`config.mk`:
```
export PLATFORM = asap7
export DESIGN_NAME = exponent_adjust
export DESIGN_NICKNAME = d
export VERILOG_FILES = /design/src/rtl/exponent_adjust.sv
export SDC_FILE = /design/constraint.sdc
export NUM_CORES = 1
export LEC_CHECK = 0
export BUFFER_PORTS_ARGS = -buffer_cell BUFx2_ASAP7_75t_R
export CAP_MARGIN = 20
export CORE_AREA = 1 1 11.5 7.6
export CORNER = BC
export CTS_CLUSTER_DIAMETER = 50
export CTS_CLUSTER_SIZE = 30
export DETAILED_ROUTE_END_ITERATION = 8
export DIE_AREA = 0 0 12.5 8.6
export GPL_ROUTABILITY_DRIVEN = 0
export PLACE_DENSITY = 0.87
export SLEW_MARGIN = 40
export SYNTH_ARGS = -nofsm -noshare
export SYNTH_HDL_FRONTEND = slang
export SYNTH_SLANG_ARGS = --single-unit
```
`constraint.sdc`:
```
# times in ps, capacitances in fF
create_clock -name clk -period 190 [get_ports clk]
set_input_delay 38 -clock clk [delete_from_list [all_inputs] [get_ports clk]]
set_output_delay 38 -clock clk [all_outputs]
set_load 0.5 [all_outputs]
```
`src/rtl/exponent_adjust.sv`:
```
// exponent_adjust
//   Final exponent stage for the FP multiply/divide datapath. Takes the 10-bit
//   two's-complement intermediate exponent, applies the mantissa-normalization
//   correction (+1 multiply with product MSB set, -1 divide with quotient MSB
//   clear), classifies the result and emits the 8-bit IEEE-754 single exponent
//   through a 2-stage valid/ready pipeline. Saturating overflow/underflow event
//   counters are kept for debug.
//
// Ports
//   clk, arst            clock, asynchronous active-high reset
//   in_valid/in_ready    input handshake (in_ready is combinational from out_ready)
//   e, sel, m_msb        intermediate exponent, 0=mul/1=div, normalization bit
//   out_valid/out_ready  output handshake
//   exp_out, ovf, unf    final exponent and overflow/underflow flags
//   cnt_clr              synchronous clear of both counters (wins over increment)
//   ovf_cnt, unf_cnt     saturating counts of transferred flagged beats
module exponent_adjust #(
  parameter int CNT_W = 8
) (
  input  logic             clk,
  input  logic             arst,
  input  logic             in_valid,
  output logic             in_ready,
  input  logic [9:0]       e,
  input  logic             sel,
  input  logic             m_msb,
  output logic             out_valid,
  input  logic             out_ready,
  output logic [7:0]       exp_out,
  output logic             ovf,
  output logic             unf,
  input  logic             cnt_clr,
  output logic [CNT_W-1:0] ovf_cnt,
  output logic [CNT_W-1:0] unf_cnt
);

  // Sign-extend to 11 bits before correcting so -129..384 never wraps.
  function automatic logic signed [10:0] adjust_exp(input logic [9:0] ev,
                                                    input logic       s,
                                                    input logic       m);
    logic signed [10:0] ex;
    ex = {ev[9], ev};
    if (!s && m)
      ex = ex + 11'sd1;
    else if (s && !m)
      ex = ex - 11'sd1;
    return ex;
  endfunction

  // Returns {ovf, unf, exponent}; underflow flushes to zero, no subnormals.
  function automatic logic [9:0] classify(input logic signed [10:0] a);
    logic [9:0] r;
    if (a >= 11'sd255)
      r = {2'b10, 8'hFF};
    else if (a <= 11'sd0)
      r = {2'b01, 8'h00};
    else
      r = {2'b00, a[7:0]};
    return r;
  endfunction

  function automatic logic [CNT_W-1:0] sat_inc(input logic [CNT_W-1:0] c);
    return (&c) ? c : c + {{(CNT_W-1){1'b0}}, 1'b1};
  endfunction

  logic                vld_p1, vld_p2;
  logic signed [10:0]  adj_p1;
  logic [7:0]          exp_p2;
  logic                ovf_p2, unf_p2;
  logic                s1_adv, s2_adv, out_xfer;

  assign s2_adv   = !vld_p2 || out_ready;
  assign s1_adv   = !vld_p1 || s2_adv;
  assign in_ready = s1_adv;
  assign out_xfer = vld_p2 && out_ready;

  // ---- stage 1: normalization correction ----
  always_ff @(posedge clk or posedge arst) begin
    if (arst)
      vld_p1 <= 1'b0;
    else if (s1_adv)
      vld_p1 <= in_valid;
  end

  always_ff @(posedge clk) begin
    if (s1_adv && in_valid)
      adj_p1 <= adjust_exp(e, sel, m_msb);
  end

  // ---- stage 2: classification ----
  always_ff @(posedge clk or posedge arst) begin
    if (arst) begin
      vld_p2 <= 1'b0;
      exp_p2 <= 8'h00;
      ovf_p2 <= 1'b0;
      unf_p2 <= 1'b0;
    end else if (s2_adv) begin
      vld_p2 <= vld_p1;
      if (vld_p1)
        {ovf_p2, unf_p2, exp_p2} <= classify(adj_p1);
    end
  end

  // ---- debug counters on output transfers ----
  always_ff @(posedge clk or posedge arst) begin
    if (arst) begin
      ovf_cnt <= '0;
      unf_cnt <= '0;
    end else if (cnt_clr) begin
      ovf_cnt <= '0;
      unf_cnt <= '0;
    end else if (out_xfer) begin
      if (ovf_p2)
        ovf_cnt <= sat_inc(ovf_cnt);
      if (unf_p2)
        unf_cnt <= sat_inc(unf_cnt);
    end
  end

  assign out_valid = vld_p2;
  assign exp_out   = exp_p2;
  assign ovf       = ovf_p2;
  assign unf       = unf_p2;

endmodule

```
==> reports/qor.csv <==
stage,metric,value,unit
detailed_routing,detail_route.wirelength,698,um
timing,relSlewSlack,79.75,%
floorplanning,start_util,54.51,%
layout,drive_gt1_share,30.30,%
floorplanning,die_y,8.600,um
setup_path,r2r-start,unf_cnt[2]$_DFFE_PP0P_,
setup_path,cpPeakStageDelay,58,ps
detailed_routing,antenna_left,0,
logic_synthesis,synth_compound_gate_area_share,22.93,%
setup_path,cp_max_fo,5,
logic_synthesis,syn_inst,278,
logic_synthesis,ys_seq_elements,39,
cts,cts_resized,0,
logic_synthesis,syn_avg_cell_area,0.1324,um2
hold_path,hp-start,cnt_clr,
floorplanning,coreArea,67.53,um2
layout,final_cells,411,
cts,ctsHoldBuffers,0,
setup_path,path_cells,OR4x1 -> OR5x1 -> OAI21x1 -> AND3x1,
timing,fin_crit,184.2,ps
logic_synthesis,synth.distinct_cells,39,
setup_path,cp_top_family,simple AND/OR/NAND/NOR gates,
detailed_routing,wl_per_cell,1.698,um
placed_design,hpwl,566.5,um
layout,n_antenna_cell,0,
detailed_routing,detail_route.first_pass.iterations,4,
setup_path,r2r_cells,4,
logic_synthesis,ys_warn_count,1,
logic_synthesis,synth_comb_area_leader,simple AND/OR/NAND/NOR gates,
flow_run,max_cap_violations,0,
timing,period_share,96.95,%
layout,syn_to_final_growth,18.77,%
placed_design,port_buffers,44,
power_and_ir_drop,power_leakage,23.04,nW
timing,fmax,5429,MHz
setup_path,crit_slowest_cell,DFFASRHQNx1,
global_route,grt_first_pass_wirelength,1122,um
hold_path,holdCritPathClass,primary input to flop,
timing,clock_skew,4.048,ps
layout,fin_nets,379,
cts,cts_buffers,5,
global_route,grt_max_degree,29,
detailed_routing,routed-via-count,2900,
hold_path,hold_depth,2,
placed_design,placed_cells,401,
logic_synthesis,syn_area,36.82,um2
global_route,grt_util_all_layers,7.995,%
hold_path,min_to,ovf_cnt[7]$_DFFE_PP0P_,
setup_path,arrival,211,ps
setup_path,startpoint_type,flop,
setup_path,path_buf_inv,0,
timing,rsz0062_at_grt,false,
floorplanning,ios,45,
detailed_routing,drt-vias-per-instance,7.056,
power_and_ir_drop,p_per_area,16590,mW/mm2
detailed_routing,drt_iter0_drc,91,
logic_synthesis,yosysSeqAreaShare,37.54,%
cts,htreeDepth,2,
timing,drv_slew,0,
timing,fin_tns_setup,0,ps
setup_path,timing.rr.end,unf_cnt[5]$_DFFE_PP0P_,
placed_design,pre_cts_slack,9.913,ps
cts,cts_tree,done,
timing,worstMarginPinSlew,64.79,ps
floorplanning,dieArea,107.5,um2
cts,clk_path_buf_depth,2,
power_and_ir_drop,ir_drop,0.006128,V
timing,whs,7.161,ps
setup_path,critPathCaptureType,flop,
setup_path,cp.required,216,ps
global_route,grt_overflow,0,
cts,clock_latency,40,ps
status,status,finished clean,
timing,finalSetupViolCount,0,
setup_path,ff2ff_setup_slack,6,ps
cts,cts_root_buffer,BUFx2,
logic_synthesis,synth-adder-area-share,0,%
floorplanning,die_w,12.50,um
timing,finalWorstSetupSlack,5.799,ps
cts,clock_sinks,39,
timing,final_hold_viol_count,0,
detailed_routing,drc,0,
global_route,grt_pass1_vias,2487,
cts,clk_pin_slew_worst_paths,28,ps
floorplanning,num_rows,24,
setup_path,crit_type,flop to flop,
logic_synthesis,synth_xor_area_share,0.8713,%
logic_synthesis,yosys.area_share.simple,28.71,%
## how the worst max path moves through the flow
stage,startpoint,endpoint,slack [ps],cells past startpoint
2_1_floorplan,ovf_cnt[0]$_DFFE_PP0P_,ovf_cnt[5]$_DFFE_PP0P_,13,4
3_3_place_gp,e[1],adj_p1[9]$_DFFE_PP_,11,5
3_5_place_dp,e[1],adj_p1[9]$_DFFE_PP_,10,5
4_1_cts,out_valid$_DFFE_PP0P_,in_ready,0.6,2
5_1_grt,out_valid$_DFFE_PP0P_,in_ready,1,2
6_report,unf_cnt[2]$_DFFE_PP0P_,unf_cnt[5]$_DFFE_PP0P_,6,4
## kinds of logic (layout without fill, tap and decap cells)
| group | Yosys count | count (layout) |
|---|---|---|
| and+or+nand+nor | 111 | 111 |
| xor gates and xnor gates | 2 | 2 |
| buffers and inverters | 62 | 120 |
| DFF | 39 | 39 |
| other | 1 | 28 |
| AOI/OAI and AO/OA | 63 | 63 |
## per-layer routing
| metal | GRT usage, % | wire, um | share of wire, % | up-vias |
|---|---|---|---|---|
| M6 | 0 | 0 | 0 | 0 |
| M1 | - | - | - | 1113 |
| M5 | 3.007 | 28 | 4.0 | 0 |
| M4 | 2.823 | 94 | 13 | 32 |
| M7 | 0 | 0 | 0 | - |
| M2 | 21.43 | 277 | 40 | 1549 |
| M3 | 12.44 | 297 | 43 | 206 |
## registers in the layout, indices dropped and copies added (netlist names)
register / cells
adj_p1: 11
out_valid: 1
unf: 1
exp_out: 8
ovf_cnt: 8
ovf: 1
vld_p1: 1
unf_cnt: 8
## power by group
part           switching (mW)  internal, mW
logic                   0.111         0.102
registers              0.0325         0.288
clock network           0.105        0.0869
## cell usage in the layout, fill, tap and decap left out, types with 3 or more instances in the layout
cell type    count
BUFx2           49
INVx1           45
DFFASRHQNx1     28
TIEHIx1         28
BUFx3           21
OR3x1           20
NOR2x1          19
AND3x1          18
OAI21x1         15
NAND2x1         13
OR4x1           12
AO21x1          11
DFFHQNx1        11
OA211x2         10
OR2x2            6
AO31x2           6
AND5x1           6
AOI21x1          6
AND4x1           6
AO221x1          4
AND2x2           4
AOI22x1          3
## final cells by class
cell class	count	area (um2)
Fill cell	360	23.81
Sequential cell	39	13.82
Clock inverter	1	0.08748
Inverter	47	2.114
Tap cell	48	1.400
Tie cell	28	1.225
Timing Repair Buffer	65	5.045
Clock buffer	7	0.6998
Multi-Input combinational cell	176	19.33
## cells in the mapped netlist (all sizes together)
master,count,share of area (%)
XNOR2,1,0.44
AOI221,2,1.1
AO21,11,2.6
BUF,15,4.1
AOI22,3,1.2
AO221,4,1.6
TIEHI,1,0.12
AND2,4,0.95
XOR2,1,0.44
OR4,12,3.3
AOI211,2,0.95
INV,47,5.7
OA31,2,1.2
OAI22,1,0.40
AND4,6,1.7
AND3,19,4.6
OR3,21,5.1
NOR2,19,4.5
OR2,7,1.7
OR5,2,0.63
OA211,10,3.2
DFFASRHQN,28,29
DFFHQN,11,8.7
NAND2,13,3.1
AND5,7,2.7
AO31,6,3.8
NOR3,1,0.44
OAI21,15,4.8
OA21,1,0.28
AOI21,6,1.9
## repair_timing
action,in CTS,in global routing
endpoints found under the setup margin,0,2
endpoints found under the hold margin,0,0
setup buffers,0,2
## through the flow
stage               cell area (um2)  total power, mW  util [%]
finish                        43.73           0.7255     64.75
detailed placement            42.76           0.5397     63.32
floorplan                     38.00           0.4862         -
CTS                           43.55           0.7247     64.49
global route                  43.73           0.7466     64.75
global placement              42.76           0.5366     63.32
Power figures use the tool's default switching activity.
